--- src/rtl/universal_register_pkg.sv ---
// Shared mode encoding for the universal register and its next-state logic.
package universal_register_pkg;

  typedef logic [2:0] mode_t;

  localparam mode_t MODE_HOLD = 3'b000;
  localparam mode_t MODE_LOAD = 3'b001;
  localparam mode_t MODE_SHL  = 3'b010;
  localparam mode_t MODE_SHR  = 3'b011;
  localparam mode_t MODE_ROTL = 3'b100;
  localparam mode_t MODE_ROTR = 3'b101;
  localparam mode_t MODE_INC  = 3'b110;
  localparam mode_t MODE_DEC  = 3'b111;

endpackage

--- src/rtl/universal_register_next.sv ---
// Combinational next-state logic: new contents, new serial-out bit and count-limit flag
// for the selected mode, assuming the operation is enabled.
module universal_register_next
  import universal_register_pkg::*;
#(
  parameter int WIDTH = 4,
  parameter bit WRAP  = 1'b1
) (
  input  logic [WIDTH-1:0] present_i,
  input  mode_t            mode_i,
  input  logic [WIDTH-1:0] d_i,
  input  logic             serial_in_i,
  input  logic             serial_q_i,
  output logic [WIDTH-1:0] next_o,
  output logic             serial_next_o,
  output logic             limit_o
);

  localparam logic [WIDTH-1:0] ONE = {{(WIDTH-1){1'b0}}, 1'b1};

  always_comb begin
    next_o        = present_i;
    serial_next_o = serial_q_i;
    limit_o       = 1'b0;
    case (mode_i)
      MODE_HOLD: next_o = present_i;
      MODE_LOAD: next_o = d_i;
      MODE_SHL: begin
        next_o        = {present_i[WIDTH-2:0], serial_in_i};
        serial_next_o = present_i[WIDTH-1];
      end
      MODE_SHR: begin
        next_o        = {serial_in_i, present_i[WIDTH-1:1]};
        serial_next_o = present_i[0];
      end
      MODE_ROTL: begin
        next_o        = {present_i[WIDTH-2:0], present_i[WIDTH-1]};
        serial_next_o = present_i[WIDTH-1];
      end
      MODE_ROTR: begin
        next_o        = {present_i[0], present_i[WIDTH-1:1]};
        serial_next_o = present_i[0];
      end
      // At a limit the flag fires in both policies; only the stored value differs.
      MODE_INC: begin
        if (present_i == {WIDTH{1'b1}}) begin
          limit_o = 1'b1;
          next_o  = WRAP ? {WIDTH{1'b0}} : present_i;
        end else begin
          next_o = present_i + ONE;
        end
      end
      MODE_DEC: begin
        if (present_i == {WIDTH{1'b0}}) begin
          limit_o = 1'b1;
          next_o  = WRAP ? {WIDTH{1'b1}} : present_i;
        end else begin
          next_o = present_i - ONE;
        end
      end
    endcase
  end

endmodule

--- src/rtl/universal_register.sv ---
// Parametrised state register with load, shift, rotate and up/down count modes.
// Holds only the flip-flops and the reset > clear > enable priority.
module universal_register
  import universal_register_pkg::*;
#(
  parameter int               WIDTH       = 4,
  parameter logic [WIDTH-1:0] RESET_VALUE = '0,
  parameter bit               WRAP        = 1'b1
) (
  input  logic             clock,
  input  logic             reset,
  input  logic             clear,
  input  logic             enable,
  input  mode_t            mode,
  input  logic [WIDTH-1:0] D,
  input  logic             serial_in,
  output logic [WIDTH-1:0] present,
  output logic             serial_out,
  output logic             terminal
);

  logic [WIDTH-1:0] present_q, present_d;
  logic             serial_q, serial_d;
  logic             terminal_q, limit_d;

  universal_register_next #(
    .WIDTH(WIDTH),
    .WRAP (WRAP)
  ) u_next (
    .present_i    (present_q),
    .mode_i       (mode),
    .d_i          (D),
    .serial_in_i  (serial_in),
    .serial_q_i   (serial_q),
    .next_o       (present_d),
    .serial_next_o(serial_d),
    .limit_o      (limit_d)
  );

  always_ff @(posedge clock or posedge reset) begin
    if (reset) begin
      present_q  <= RESET_VALUE;
      serial_q   <= 1'b0;
      terminal_q <= 1'b0;
    end else if (clear) begin
      present_q  <= '0;
      serial_q   <= 1'b0;
      terminal_q <= 1'b0;
    end else if (enable) begin
      present_q  <= present_d;
      serial_q   <= serial_d;
      terminal_q <= limit_d;
    end else begin
      terminal_q <= 1'b0;
    end
  end

  assign present    = present_q;
  assign serial_out = serial_q;
  assign terminal   = terminal_q;

endmodule

--- config.mk ---
export PLATFORM = ihp-sg13g2
export DESIGN_NAME = universal_register
export DESIGN_NICKNAME = d
export VERILOG_FILES = /design/src/rtl/universal_register_pkg.sv /design/src/rtl/universal_register_next.sv /design/src/rtl/universal_register.sv
export SDC_FILE = /design/constraint.sdc
export NUM_CORES = 1
export LEC_CHECK = 0
export BUFFER_PORTS_ARGS = -buffer_cell sg13g2_buf_4
export CAP_MARGIN = 20
export CORE_AREA = 18 18 81 84
export DETAILED_ROUTE_END_ITERATION = 6
export DIE_AREA = 0 0 99 102
export GPL_ROUTABILITY_DRIVEN = 0
export PLACE_DENSITY = 0.64
export SETUP_SLACK_MARGIN = 0.1
export SLEW_MARGIN = 20
export SYNTH_ARGS = -nofsm -noshare
export SYNTH_HDL_FRONTEND = slang
export SYNTH_SLANG_ARGS = --single-unit
export TNS_END_PERCENT = 100
--- constraint.sdc ---
create_clock -name clock -period 2.8 [get_ports clock]
set_clock_uncertainty 0.15 [all_clocks]
set_input_delay 0.28 -clock clock [delete_from_list [all_inputs] [get_ports clock]]
set_output_delay 0.28 -clock clock [all_outputs]
set_load 0.005 [all_outputs]
--- ihp-sg13g2_excerpts/config.mk ---
# From ihp-sg13g2/config.mk (excerpt)
# A value set with ?= is a default, which the design's own settings replace.
export DONT_USE_CELLS += \
sg13g2_lgcp_1 \
sg13g2_sighold \
sg13g2_slgcp_1 \
sg13g2_dfrbp_2
export MIN_ROUTING_LAYER    ?= Metal2
export MAX_ROUTING_LAYER    ?= Metal5
--- ihp-sg13g2_excerpts/tech.lef ---
# From ihp-sg13g2/lef/sg13g2_tech.lef (excerpt)
LAYER Metal2
  TYPE ROUTING ;
  DIRECTION VERTICAL ;
  PITCH 0.48 ;
  WIDTH 0.20 ;
END Metal2
LAYER Metal3
  TYPE ROUTING ;
  DIRECTION HORIZONTAL ;
  PITCH 0.42 ;
  WIDTH 0.20 ;
END Metal3
LAYER Metal4
  TYPE ROUTING ;
  DIRECTION VERTICAL ;
  PITCH 0.48 ;
  WIDTH 0.20 ;
END Metal4
LAYER Metal5
  TYPE ROUTING ;
  DIRECTION HORIZONTAL ;
  PITCH 0.42 ;
  WIDTH 0.20 ;
END Metal5
# From ihp-sg13g2/lef/sg13g2_stdcell.lef (excerpt)
SITE CoreSite
  CLASS CORE ;
  SIZE 0.48 BY 3.78 ;
END CoreSite
--- ihp-sg13g2_excerpts/setRC.tcl ---
# From ihp-sg13g2/setRC.tcl (excerpt)
# Resistance in kohm and capacitance in pF, per um of wire. Final timing uses extracted values instead.
set_layer_rc -layer Metal2 -resistance 2.53519E-03 -capacitance 1.69121E-04
set_layer_rc -layer Metal3 -resistance 1.54329E-03 -capacitance 1.82832E-04
set_layer_rc -layer Metal4 -resistance 6.31424E-04 -capacitance 1.66454E-04
set_layer_rc -layer Metal5 -resistance 6.84051E-04 -capacitance 8.57431E-05
set_wire_rc -signal -resistance 2.07259E-03 -capacitance 1.73072E-04
set_wire_rc -clock -resistance 2.48603E-03 -capacitance 1.44812E-04
--- ihp-sg13g2_excerpts/cells.lib ---
/* Parts of the Liberty data used for synthesis and timing (excerpt, values as in the source).
   Cells: for some kinds of gate, the type with the most instances after synthesis of run 1. It also
   covers part of the worst setup path after layout of run 1. Delay tables are given for some arcs
   of that path. Further tables are examples, with their first few index points only. Everything
   else is left out. */
/* ihp-sg13g2/lib/sg13g2_stdcell_typ_1p20V_25C.lib */
library (sg13g2_stdcell_typ_1p20V_25C) {
  delay_model : table_lookup;
  capacitive_load_unit (1,pf);
  leakage_power_unit : "1pW";
  time_unit : "1ns";
  voltage_unit : "1V";
  nom_temperature : 25;
  nom_voltage : 1.2;
  operating_conditions (sg13g2_stdcell_typ_1p20V_25C) {
    process : 1;
    temperature : 25;
    voltage : 1.2;
  }
  power_lut_template (POWER_7x7ds1) {
    variable_1 : input_transition_time;
    variable_2 : total_output_net_capacitance;
  }
  lu_table_template (TIMING_DELAY_7x7ds1) {
    variable_1 : input_net_transition;
    variable_2 : total_output_net_capacitance;
  }
  power_lut_template (passive_POWER_7x1ds1) {
    variable_1 : input_transition_time;
  }
  cell (sg13g2_a21oi_1) {
    area : 9.072;
    cell_leakage_power : 114.477;
    pin (Y) {
      direction : "output";
      function : "!((A1*A2)+B1)";
      max_capacitance : 0.3;
      timing () {
        related_pin : "A2";
        timing_sense : negative_unate;
        timing_type : combinational;
        cell_rise (TIMING_DELAY_7x7ds1) {
          index_1 ("0.0186, 0.0966, 0.174, 0.3294, 0.6408, 1.263, 2.5074");
          index_2 ("0.001, 0.0234, 0.039, 0.0648, 0.108, 0.18, 0.3");
          values ( \
            "0.0549455, 0.186451, 0.276798, 0.42621, 0.675843, 1.09195, 1.7847", \
            "0.0831245, 0.219637, 0.310125, 0.459486, 0.709508, 1.12567, 1.81979", \
            "0.100136, 0.247476, 0.338835, 0.488364, 0.738427, 1.15533, 1.84734", \
            "0.12236, 0.296557, 0.393826, 0.546295, 0.796906, 1.21322, 1.90683", \
            "0.149599, 0.375366, 0.487611, 0.654506, 0.914106, 1.33362, 2.02739", \
            "0.180584, 0.486707, 0.627909, 0.826543, 1.11728, 1.56075, 2.26428", \
            "0.221985, 0.635455, 0.826465, 1.08257, 1.43728, 1.94731, 2.70578" \
          );
        }
      }
    }
    pin (A1) {
      direction : "input";
      capacitance : 0.00301392;
    }
    pin (A2) {
      direction : "input";
      capacitance : 0.00304949;
    }
    pin (B1) {
      direction : "input";
      capacitance : 0.00287829;
    }
  }
  cell (sg13g2_and2_1) {
    area : 9.072;
    pin (X) {
      direction : "output";
      function : "(A*B)";
      max_capacitance : 0.3;
      timing () {
        related_pin : "B";
        timing_sense : positive_unate;
        timing_type : combinational;
        cell_rise (TIMING_DELAY_7x7ds1) {
          index_1 ("0.0186, 0.0966, 0.174, 0.3294, 0.6408, 1.263, 2.5074");
          index_2 ("0.001, 0.0234, 0.039, 0.0648, 0.108, 0.18, 0.3");
          values ( \
            "0.0708644, 0.139707, 0.183297, 0.254913, 0.374553, 0.573992, 0.906072", \
            "0.101782, 0.171414, 0.21506, 0.286705, 0.406499, 0.60576, 0.938076", \
            "0.12286, 0.19369, 0.237393, 0.309169, 0.428788, 0.628273, 0.960245", \
            "0.153264, 0.226618, 0.270243, 0.341977, 0.461873, 0.661303, 0.993491", \
            "0.194895, 0.275986, 0.319144, 0.390797, 0.510158, 0.709518, 1.04161", \
            "0.249501, 0.343695, 0.388548, 0.460117, 0.57928, 0.778562, 1.11102", \
            "0.321032, 0.436225, 0.485923, 0.559083, 0.679413, 0.879465, 1.2122" \
          );
        }
      }
    }
    pin (A) {
      direction : "input";
      capacitance : 0.00254256;
    }
    pin (B) {
      direction : "input";
      capacitance : 0.00253612;
    }
  }
  cell (sg13g2_buf_4) {
    area : 14.5152;
    pin (X) {
      direction : "output";
      function : "A";
      max_capacitance : 1.2;
      timing () {
        related_pin : "A";
        timing_sense : positive_unate;
        timing_type : combinational;
        cell_rise (TIMING_DELAY_7x7ds1) {
          index_1 ("0.0186, 0.0966, 0.174, 0.3294, 0.6408, 1.263, 2.5074");
          index_2 ("0.001, 0.0936, 0.156, 0.2592, 0.432, 0.72, 1.2");
          values ( \
            "0.0708627, 0.146472, 0.190494, 0.262318, 0.382614, 0.582578, 0.915767", \
            "0.112562, 0.189354, 0.233147, 0.305124, 0.425221, 0.625319, 0.958699", \
            "0.142069, 0.221334, 0.264958, 0.336668, 0.456993, 0.657009, 0.989728", \
            "0.186016, 0.270647, 0.313167, 0.384914, 0.504516, 0.704125, 1.03711", \
            "0.250398, 0.343617, 0.387176, 0.458528, 0.576566, 0.774763, 1.10751", \
            "0.343592, 0.452729, 0.497676, 0.567669, 0.685707, 0.882699, 1.21466", \
            "0.476174, 0.609273, 0.659483, 0.731131, 0.84833, 1.04444, 1.3752" \
          );
        }
      }
    }
    pin (A) {
      direction : "input";
      capacitance : 0.00370215;
    }
  }
  cell (sg13g2_dfrbpq_1) {
    area : 48.9888;
    cell_leakage_power : 510.516;
    pin (Q) {
      direction : "output";
      function : "IQ";
      max_capacitance : 0.3;
    }
    pin (CLK) {
      direction : "input";
      capacitance : 0.00276968;
      internal_power () {
        rise_power (passive_POWER_7x1ds1) {
          index_1 ("0.0186, 0.0966");
          values ( \
            "0.0110468, 0.0106605" \
          );
        }
      }
    }
    pin (D) {
      direction : "input";
      capacitance : 0.00141962;
    }
    pin (RESET_B) {
      direction : "input";
      capacitance : 0.00508666;
    }
    ff (IQ,IQN) {
      clear : "RESET_B'";
      clocked_on : "CLK";
      next_state : "D";
    }
  }
  cell (sg13g2_nand2_1) {
    area : 7.2576;
    cell_leakage_power : 81.2456;
    pin (Y) {
      direction : "output";
      function : "!(A*B)";
      max_capacitance : 0.3;
    }
    pin (A) {
      direction : "input";
      capacitance : 0.00288593;
    }
    pin (B) {
      direction : "input";
      capacitance : 0.00297812;
    }
  }
  cell (sg13g2_o21ai_1) {
    area : 9.072;
    cell_leakage_power : 126.64;
    pin (Y) {
      direction : "output";
      function : "!((A1+A2)*B1)";
      max_capacitance : 0.3;
      internal_power () {
        related_pin : "B1";
        rise_power (POWER_7x7ds1) {
          index_1 ("0.0186, 0.0966");
          index_2 ("0.001, 0.0234, 0.039");
          values ( \
            "0.00172614, 0.00224959, 0.00224182", \
            "0.00156982, 0.00200902, 0.00204874" \
          );
        }
      }
    }
    pin (A1) {
      direction : "input";
      capacitance : 0.00337155;
    }
    pin (A2) {
      direction : "input";
      capacitance : 0.0033406;
    }
    pin (B1) {
      direction : "input";
      capacitance : 0.00320963;
    }
  }
}
After elaboration in Yosys (flattened, before gate mapping) --
Index checks and enable logic that the tools add are counted.
Storage, ports and cells: input bits 12, flip-flop bits (word level) 6, output and inout port bits 6
Operators by class: equality and inequality tests 9, mux-type cells 13, add/sub/neg operators 2, reduce and logical (&&, ||, !) cells 8
Operator list (number):
- 4-bit case mux with 7 select lines | 1
- 4-bit 2-to-1 mux | 4
- 3-bit equality test (second input constant) | 4
- 3-bit by 2-bit equality test with 1-bit output (second input constant) | 2
- 1-bit 2-to-1 mux | 6
- 4-bit by 1-bit adder with 4-bit output (second input constant) | 1
- 4-bit equality test (second input constant) | 1
- 4-bit zero test | 1
- 1-bit case mux with 2 select lines | 2
- 2-bit AND reduction | 2
- 2-bit OR reduction | 2
- 4-bit by 1-bit subtractor with 4-bit output (second input constant) | 1
- 3-bit by 1-bit equality test with 1-bit output (second input constant) | 1
- 3-bit zero test | 1
- 3-bit nonzero test | 1
- 2-bit != test (second input constant) | 1
- 2-bit nonzero test | 1

Depth between registers and ports, before layout --
Gate-level depths: netlist of run 1.
depth in word-level cells 5, depth in mapped cells 7

Cells and area by module --
Synthesis of run 1 repeated with hierarchy kept, for this count alone.
Unflattened totals: cells, all modules 101, area, all modules 1311.8 um^2
Modules (own cells, without submodules):
- universal_register_next | seq. area each 0.0 um^2, times used 1, cells an instance 76, area an instance 847.3 um^2
- universal_register | seq. area each 293.9 um^2, times used 1, cells an instance 25, area an instance 464.5 um^2

Worst setup path before layout of run 1 --
Ideal clock, no wire load.
path type input to register, start point input mode[1], end point register present_q[1], in the netlist present[1], path buffers 2, data arrival time 779 ps, stages 7, setup slack 1746 ps, data required time 2525 ps, library setup time 125 ps, path through buf_16 > buf_8 > mux2_1 > a21oi_1 > nor2_1 > o21ai_1 > nand3_1
On the way: word-level cells in the longest chain between the ends 4
Ends and longest elaborated chain:
- from (decl) | RTL line universal_register.sv:14 | input mode_t mode,
- 3-bit by 1-bit equality test with 1-bit output, or another cell as far along | RTL line universal_register_next.sv:25 | case (mode_i)
- 4-bit case mux with 7 select lines | RTL line universal_register_next.sv:25
- 4-bit 2-to-1 mux | RTL line universal_register.sv:49 | end else if (enable) begin
- 4-bit 2-to-1 mux | RTL line universal_register.sv:45 | end else if (clear) begin
- to (signal assigned) | RTL line universal_register.sv:50 | present_q <= present_d;
- to (decl) | RTL line universal_register.sv:22 | logic [WIDTH-1:0] present_q, present_d;
Several ways; a longest one is shown, not always the timed one. The select of a mux whose other input is x is not followed. A chain may end at the register's enable or synchronous reset.

Worst setup path after layout of run 1 --
start point input mode[1], end point register present_q[3], in the netlist present[3]
The elaborated chain is that of the path after synthesis.

Cells and area after synthesis of run 1, for the excerpt's cell types --
Instances and area:
- o21ai_1 | number 14, area of all instances 127.0 um^2
- nand2_1 | number 13, area of all instances 94.3 um^2
- a21oi_1 | number 10, area of all instances 90.7 um^2
- dfrbpq_1 | number 6, area of all instances 293.9 um^2
- and2_1 | number 3, area of all instances 27.2 um^2
- types not in the excerpt (20) | number 51, area of all instances 725.8 um^2
- total | number 97, area of all instances 1359.0 um^2

Cell delays on the worst setup path of the routed design of run 1 --
Loads are pin plus wire capacitance. Wire resistance can move a delay away from a plain table lookup.
Start of the path: path type input to register, arrival at the input port 0.2800 ns
Arcs:
- buf_4 | pins A->X, transitions rise->rise, wire delay to the input 0.0001 ns, input transition 0.0001 ns, load capacitance 0.0243 pF, cell delay 0.0798 ns, output arrival 0.3599 ns
- buf_1 | pins A->X, transitions rise->rise, wire delay to the input 0.0003 ns, input transition 0.0392 ns, load capacitance 0.0356 pF, cell delay 0.1581 ns, output arrival 0.5183 ns
- buf_1 | pins A->X, transitions rise->rise, wire delay to the input 0.0003 ns, input transition 0.1505 ns, load capacitance 0.0223 pF, cell delay 0.1609 ns, output arrival 0.6795 ns
- and2_1 | pins B->X, transitions rise->rise, wire delay to the input 0.0001 ns, input transition 0.0991 ns, load capacitance 0.0218 pF, cell delay 0.1672 ns, output arrival 0.8467 ns
- nand4_1 | pins D->Y, transitions rise->fall, wire delay to the input 0.0002 ns, input transition 0.0989 ns, load capacitance 0.0039 pF, cell delay 0.1328 ns, output arrival 0.9797 ns
- a21oi_1 | pins A2->Y, transitions fall->rise, wire delay to the input 0.0000 ns, input transition 0.0930 ns, load capacitance 0.0038 pF, cell delay 0.0987 ns, output arrival 1.0785 ns
- nor3_1 | pins C->Y, transitions rise->fall, wire delay to the input 0.0000 ns, input transition 0.0716 ns, load capacitance 0.0062 pF, cell delay 0.0548 ns, output arrival 1.1334 ns
- o21ai_1 | pins A2->Y, transitions fall->rise, wire delay to the input 0.0001 ns, input transition 0.0452 ns, load capacitance 0.0032 pF, cell delay 0.0845 ns, output arrival 1.2179 ns
At the end point: data arrival time 1.2179 ns, data required time 2.6637 ns, setup slack 1.4458 ns

==> flow_summary.yaml, run 1 <==
layout:
  most_frequent_cells_in_the_layout: "sg13g2_buf_4, sg13g2_o21ai_1, sg13g2_nand2_1"
  final_common_cell: "sg13g2_buf_4"
  finalNetCount: 131
  final_design_area_no_fill_mm2: 0.00145
  flow.area_growth_from_synthesis_pct: 6.81
  antenna_cells_inserted: 0
  layout-drive-gt1-share_pct: 22.2
  final.fill_count: 269
clocking:
  cts-hold-fix-buffers: 0
  ctsResizeCount: 0
  worst_skew_pair.late_latency_ps: 140
  clock_path_buffers: 2
  postCtsSetupBuffers: 0
  clock-root-buffer: "sg13g2_buf_2"
  htreeDepth: 1
  cts.sink_count: 6
  cts-buffers-inserted: 3
  worst_setup_hold_path_clk_slew_ps: 40
  cts_tree: "done"
floorplan:
  fp.dieH_um: 102
  floorplan.die_area_mm2: 0.0101
  core.rowCount: 17
  core_mm2: 0.00401
  initial_util_pct: 33.9
  top_level_ports: 18
  dieWidth_um: 99
  tap_cells: 0
timing:
  fanout_violations: 0
  final_hold_viol_count: 0
  worst-slew-pin-transition_ps: 190
  finalHoldWorstSlack_ps: 123
  rsz0062_at_grt: "no"
  postLayoutSetupSlackWorst_ps: 1450
  tns_ps: 0
  fmaxAchievable_ghz: 0.738
  final.min_clock_period_ps: 1350
  timing.final.crit_share_pct: 48.4
  final-setup-viol-count: 0
  max_slew_margin_pct: 92.4
  slew_violations: 0
synth:
  synth.lib_cells_used.distinct: 25
  postSynthRegisterBits: 6
  synth_fp_nets: 109
  synthesis.area_mm2: 0.00136
  synth_ff_type: "sg13g2_dfrbpq_1"
  syn-mean-instance-area_um2: 14.0
  sequential_fraction_of_the_synthesis_area_pct: 21.6
  synth_cells: 97
  yosysWarningCount: 1
worst_setup_path:
  critPathLaunchType: "primary input"
  critical_path.reg2reg.endpoint: "present[1]"
  timing.critical_path.max_delay_family: "buffers and inverters"
  timing.critical_path.arrival_ps: 1220
  r2r_start: "present[1]"
  critPathCaptureType: "register"
  rrSetupSlack_ps: 1530
  critical_path.cell_chain: "buf_4, buf_1, buf_1, and2_1, nand4_1, a21oi_1, nor3_1, o21ai_1"
  critical_path.max_stage_delay_ps: 170
  cp-endpoint: "present[3]"
  worst-path-buf-inv: 3
  path_depth: 8
  required_time_at_the_worst_slack_endpoint_ps: 2660
  crit_start: "mode[1]"
  path_max_fanout: 8
  timing.setup.critical_path_class: "in -> reg"
  cell_with_the_most_instances_on_the_worst_path: "sg13g2_buf_1"
  critical_path.slowest_cell: "sg13g2_and2_1"
  worst_r2r_path_depth: 6
placement:
  detailed_place_hpwl_um: 2110
  post-place-ws_ps: 1310
  port_buffers: 17
  placement.cell_area_mm2: 0.00142
pwr:
  post-layout-total-power_mw: 0.227
  power_density_mw_per_mm2: 157
  leakagePower_nw: 167
  ir_drop_v: 0.000471
detailed_routing:
  wl_per_cell_um: 21.5
  drt_drc_violations_left: 0
  totalWireLength_um: 2520
  1st_iter_drt_viols: 118
  routed_via_density: 6.21
  drt-pass1-iter-count: 4
  final_ant_viol_nets: 0
  via_count: 727
global_routing:
  grt_max_degree: 9
  metal2_usage_pct: 11.3
  gr-usage-metal4_pct: 0
  grt_overflow_total: 0
  grt_util_all_layers_pct: 3.73
  grt_pass1_wl_um: 4240
  grt_util_metal3_pct: 4.38
  first_global_vias: 671
  gr-max-usage-layer: "Metal2"
  antenna_found_initial: 0
flow_run:
  drv.max_cap_violation_count: 0
run_status:
  status: "complete, no violations"
hold_path:
  hold_path_class: "in -> reg"
==> flip-flops by register name (all words and copies together) (netlist names) <==
signal      flops
present         4
serial_out      1
terminal        1
==> how the worst min path moves through the flow <==
| stage | from | to | slack (ps) | depth (start not counted) |
|---|---|---|---|---|
| after floorplan | serial_out | serial_out | 120 | 2 |
| after global placement | serial_out | serial_out | 130 | 2 |
| after detailed placement | serial_out | serial_out | 140 | 2 |
| after CTS | clear | present[0] | 120 | 2 |
| after global routing | clear | present[0] | 110 | 2 |
| final | clear | present[0] | 120 | 2 |
==> power by group <==
part	internal, mW	switching, mW
Sequential	0.121	0.00413
Combinational	0.0316	0.0313
Clock	0.0210	0.0177
==> synth_stat cells (2+ instances only) <==
cell / instances / area [µm²]
sg13g2_dfrbpq_1: 6 / 294
sg13g2_nor2_1: 5 / 36.3
sg13g2_nand2_1: 13 / 94.3
sg13g2_nor2b_1: 2 / 18.1
sg13g2_nor2_2: 2 / 21.8
sg13g2_xor2_1: 2 / 29.0
sg13g2_buf_16: 3 / 136
sg13g2_mux2_1: 6 / 109
sg13g2_nand2b_1: 6 / 54.4
sg13g2_o21ai_1: 14 / 127
sg13g2_and2_1: 3 / 27.2
sg13g2_a21oi_1: 10 / 90.7
sg13g2_inv_1: 3 / 16.3
sg13g2_buf_8: 4 / 94.3
sg13g2_nor3_1: 2 / 18.1
sg13g2_nand3_1: 5 / 45.4
sg13g2_nor3_2: 3 / 49.0
==> area by class of cell <==
class / instances / area (µm²) / area share, %
multi-input combinational: 80 / 809 / 55.7
inverter: 3 / 16.3 / 1.13
sequential: 6 / 294 / 20.3
clock buffer: 3 / 27.2 / 1.88
timing repair buffer: 25 / 305 / 21.0
==> worst register-to-register path: stages (launching register included) <==
cell             delay (ps)
sg13g2_dfrbpq_1         240
sg13g2_buf_1            200
sg13g2_xor2_1           110
sg13g2_o21ai_1          120
sg13g2_a21oi_1          100
sg13g2_o21ai_1          110
sg13g2_nand3_1          110
==> metrics by stage <==
stage / util [%] / std cells
detailed placement: 35.5 / 114
global placement: 35.5 / 114
floorplan: - / 97
CTS: 36.2 / 117
finish: 36.2 / 117
global route: 36.2 / 117
==> cells by family after synthesis <==
kind of cell    after synthesis  synth area share (%)
xor+xnor                      2                  2.14
simple gates                 46                  31.4
flops                         6                  21.6
buf+inv                      11                  18.8
compound gates               26                  18.0
mux                           6                  8.01
==> per-layer routing <==
layer / vias to the layer above / routed length [µm]
Metal4: 0 / 106
Metal1: 378 / -
Metal3: 31 / 983
Metal5: - / 0
Metal2: 318 / 1430
No activity file was read; power rests on OpenSTA's default activity.
==> inputs of run 2 (changes only) <==
- clock period: 2.8 -> 1.3 ns (I/O delays scaled with it)
==> flow_summary.yaml, run 2 (synthesized netlist as in run 1, its figures left out) <==
placement:
  port_buffers: 17
  detailed_place_hpwl_um: 2240
  placement.cell_area_mm2: 0.00146
  dp_cells: 118
layout:
  largest_register_ffs: 4
  antenna_cells_inserted: 0
  most_frequent_cells_in_the_layout: "sg13g2_buf_4, sg13g2_o21ai_1, sg13g2_nand2_1"
  multi_input_comb_area_um2: 809
  layout-drive-gt1-share_pct: 24.6
  ff_latch_area_um2: 296
  final_design_area_no_fill_mm2: 0.00151
  final_cells: 122
  final.fill_count: 268
  finalNetCount: 136
  flow.area_growth_from_synthesis_pct: 11.1
  final_common_cell: "sg13g2_buf_4"
detailed_routing:
  drt_drc_violations_left: 0
  via_count: 745
  final_ant_viol_nets: 0
  drt-pass1-iter-count: 4
  1st_iter_drt_viols: 53
  wl_per_cell_um: 22.2
  totalWireLength_um: 2710
  routed_via_density: 6.11
flow_run:
  drv.max_cap_violation_count: 0
floorplan:
  fp.dieH_um: 102
  dieWidth_um: 99
  floorplan.die_area_mm2: 0.0101
  core.rowCount: 17
  tap_cells: 0
  top_level_ports: 18
  core_mm2: 0.00401
  initial_util_pct: 33.9
timing:
  final.min_clock_period_ps: 1120
  rsz0062_at_grt: "no"
  slew_violations: 0
  timing.final.crit_share_pct: 86.0
  final_hold_viol_count: 0
  final-setup-viol-count: 0
  worst-slew-pin-transition_ps: 186
  tns_ps: 0
  fmaxAchievable_ghz: 0.895
  fanout_violations: 0
  max_slew_margin_pct: 92.6
worst_setup_path:
  crit_start: "present[0]"
  r2r_start: "present[0]"
  critPathLaunchType: "register"
  critical_path.max_stage_delay_ps: 270
  timing.critical_path.arrival_ps: 990
  worst-path-buf-inv: 0
  critPathCaptureType: "register"
  required_time_at_the_worst_slack_endpoint_ps: 1170
  path_max_fanout: 7
  critical_path.slowest_cell: "sg13g2_dfrbpq_1"
  critical_path.cell_chain: "nor2b_1, nand4_1, a21oi_1, nor3_1, o21ai_1"
  timing.setup.critical_path_class: "reg -> reg"
  timing.critical_path.max_delay_family: "simple AND/OR/NAND/NOR gates"
clocking:
  cts.sink_count: 6
  clock-root-buffer: "sg13g2_buf_2"
  worst_skew_pair.late_latency_ps: 150
  cts_tree: "done"
  clock_path_buffers: 2
  htreeDepth: 1
  cts-buffers-inserted: 3
  worst_setup_hold_path_clk_slew_ps: 40
  postCtsSetupBuffers: 0
global_routing:
  first_global_vias: 780
  grt_pass1_wl_um: 4540
  grt_overflow_total: 0
  antenna_found_initial: 0
  grt_max_degree: 9
  grt_util_all_layers_pct: 3.99
run_status:
  status: "complete, no violations"
pwr:
  ir_drop_v: 0.00633
  power_density_mw_per_mm2: 333
  leakagePower_nw: 163
hold_path:
  worst_hold_startpoint: "clear"
  hold_path_class: "in -> reg"
## run 2: repair_timing
action	CTS	global route
gates resized for setup	0	2
endpoints found under the hold margin	2	0
hold buffers	1	0
endpoints found under the setup margin	0	2
## run 2: tightest hold or removal path: cells and delay by family
family	cells	cell delay, ps
compound gates	1	40
buf+inv	1	70
simple gates	2	90
## run 2: metrics by stage
| step | power (mW) | hold WS [ps] | utilization (%) | worst slack (ps) |
|---|---|---|---|---|
| after CTS | 0.505 | 60.9 | 37.6 | 164 |
| final | 0.503 | 71.0 | 37.6 | 182 |
| after floorplan | 0.386 | 32.7 | - | 300 |
| after detailed placement | 0.413 | 120 | 36.5 | 169 |
| after global routing | 0.531 | 67.8 | 37.6 | 109 |
| after global placement | 0.412 | 122 | 36.5 | 191 |
## run 2: final cells by class
type | count | area share [%]
sequential | 6 | 19.6
inverter | 3 | 1.08
multi-input combinational | 80 | 53.6
clock buffer | 3 | 1.80
timing repair buffer | 30 | 23.9
## run 2: routing by layer
metal / GRT usage, % / wire [µm]
Metal2: 11.3 / 1560
Metal4: 0.0940 / 66
Metal5: 0 / 0
Metal3: 5.20 / 1080
## run 2: report_power, final
group,switching (mW),internal (mW)
Sequential,0.00978,0.262
Clock,0.0430,0.0453
Combinational,0.0685,0.0738
Total,0.121,0.381
## run 2: final timing paths
check | slack [ps] | end | cells after the start
max | 180 | present[3] | 5
max in group asynchronous | 810 | terminal | 2
min reg2reg | 140 | serial_out | 2
min | 70 | present[2] | 4
min in group asynchronous | 170 | present[2] | 2
max reg2reg | 180 | present[3] | 5
==> inputs of run 3 (changes only) <==
- BUFFER_PORTS_ARGS: -buffer_cell sg13g2_buf_4 -> unset
- DONT_BUFFER_PORTS: unset -> 1
- PLACE_DENSITY: 0.64 -> 0.58
==> flow_summary.yaml, run 3 (synthesized netlist as in run 1, its figures left out) <==
floorplan:
  initial_util_pct: 33.9
  core.rowCount: 17
  floorplan.die_area_mm2: 0.0101
  fp.dieH_um: 102
  top_level_ports: 18
  tap_cells: 0
  dieWidth_um: 99
  core_mm2: 0.00401
pwr:
  ir_drop_v: 0.000514
  leakagePower_nw: 178
  power_density_mw_per_mm2: 375
detailed_routing:
  routed_via_density: 6.52
  wl_per_cell_um: 24.8
  drt_drc_violations_left: 0
  1st_iter_drt_viols: 56
  dr_wl_metal4_um: 21
  drt-pass1-iter-count: 4
  route.layer.metal2.wl_um: 1420
  sum_of_metal3_wire_segment_lengths_after_detailed_routing_um: 960
  via_count: 632
  final_ant_viol_nets: 0
  totalWireLength_um: 2400
worst_setup_path:
  timing.setup.critical_path_class: "reg -> reg"
  critPathCaptureType: "register"
  timing.critical_path.arrival_ps: 990
  r2r_start: "present[1]"
  critPathLaunchType: "register"
  required_time_at_the_worst_slack_endpoint_ps: 1170
  path_max_fanout: 8
  rrSetupSlack_ps: 180
  critical_path.reg2reg.endpoint: "present[0]"
  critical_path.max_stage_delay_ps: 240
  worst_r2r_path_depth: 6
  critical_path.cell_chain: "buf_2, mux2_1, nand2_1, a21oi_1, o21ai_1, a21oi_1"
  cell_with_the_most_instances_on_the_worst_path: "sg13g2_a21oi_1"
  critical_path.slowest_cell: "sg13g2_dfrbpq_1"
timing:
  final-setup-viol-count: 0
  fanout_violations: 0
  rsz0062_at_grt: "no"
  slew_violations: 0
  final_hold_viol_count: 0
  finalHoldWorstSlack_ps: 10.9
  max_slew_margin_pct: 92.3
  final.min_clock_period_ps: 1120
  timing.final.crit_share_pct: 86.3
  fmaxAchievable_ghz: 0.891
  tns_ps: 0
  worst-slew-pin-transition_ps: 192
clocking:
  clock-root-buffer: "sg13g2_buf_2"
  worst_skew_pair.late_latency_ps: 140
  cts_tree: "done"
  htreeDepth: 1
  cts-buffers-inserted: 3
  clock_path_buffers: 2
  cts.sink_count: 6
  worst_setup_hold_path_clk_slew_ps: 40
layout:
  most_frequent_cells_in_the_layout: "sg13g2_o21ai_1, sg13g2_nand2_1, sg13g2_a21oi_1"
  flow.area_growth_from_synthesis_pct: -12.0
  layout-drive-gt1-share_pct: 11.3
  final_common_cell: "sg13g2_o21ai_1"
  largest_register_ffs: 4
  antenna_cells_inserted: 0
  finalNetCount: 111
placement:
  detailed_place_hpwl_um: 1940
  port_buffers: 0
global_routing:
  antenna_found_initial: 0
  grt_pass1_wl_um: 3970
  first_global_vias: 637
  grt_overflow_total: 0
  grt_max_degree: 19
  grt_util_all_layers_pct: 3.51
flow_run:
  drv.max_cap_violation_count: 0
hold_path:
  worst_hold_startpoint: "enable"
  hold_path_class: "in -> reg"
  hold_path_end: "serial_out"
  timing.hold.worst_path_depth: 3
run_status:
  status: "complete, no violations"
[run 3: per-layer routing]
metal   global-route usage [%]  vias up  share of wire, %
Metal2                    9.92      288                59
Metal4                       0        0              0.87
Metal5                       0        -                 0
Metal3                    4.68        5                40
Metal1                       -      339                 -
[run 3: worst max-delay path: cells and delay by family, from the launching register on]
family | cells | cell delay, ps
flip-flops | 1 | 240
AND/OR/NAND/NOR | 1 | 60
buffers and inverters | 1 | 170
AO/OA/AOI/OAI | 3 | 260
multiplexers | 1 | 120
[run 3: area by class of cell]
type,count,area [µm²]
repair buffers,5,47.2
multi-input cells,80,809
clock buffers,3,27.2
fillers,279,2810
flip-flops and latches,6,296
inverters,3,16.3
[run 3: where the power goes]
part | switching (mW) | total (mW) | internal (mW)
Combinational | 0.0464 | 0.0915 | 0.0451
Sequential | 0.0117 | 0.274 | 0.262
Clock | 0.0375 | 0.0828 | 0.0452
Total | 0.0955 | 0.448 | 0.353
[run 3: how the worst max path moves through the flow]
| stage | start | to | slack (ps) | cells past startpoint |
|---|---|---|---|---|
| CTS | present[1] | present[2] | 170 | 6 |
| finish | present[1] | present[0] | 180 | 6 |
| floorplan | present[2] | present[2] | 300 | 5 |
| global placement | present[1] | present[2] | 190 | 6 |
| detailed placement | present[1] | present[2] | 180 | 6 |
| global route | present[1] | present[2] | 110 | 6 |
[run 3: per-stage QoR]
stage	power (mW)	area [µm²]	utilization [%]	setup WS (ps)	instances
detailed placement	0.365	1150	28.7	182	93
global route	0.470	1200	29.8	107	97
global placement	0.365	1150	28.7	194	93
finish	0.448	1200	29.8	178	97
CTS	0.450	1190	29.8	169	97
floorplan	0.386	1360	-	300	97
[run 3: repair_timing]
action | in CTS | in global routing
hold buffers | 1 | 0
endpoints found under the setup margin | 0 | 3
hold endpoints to repair | 3 | 0
setup buffers | 0 | 0
resized for setup | 0 | 1
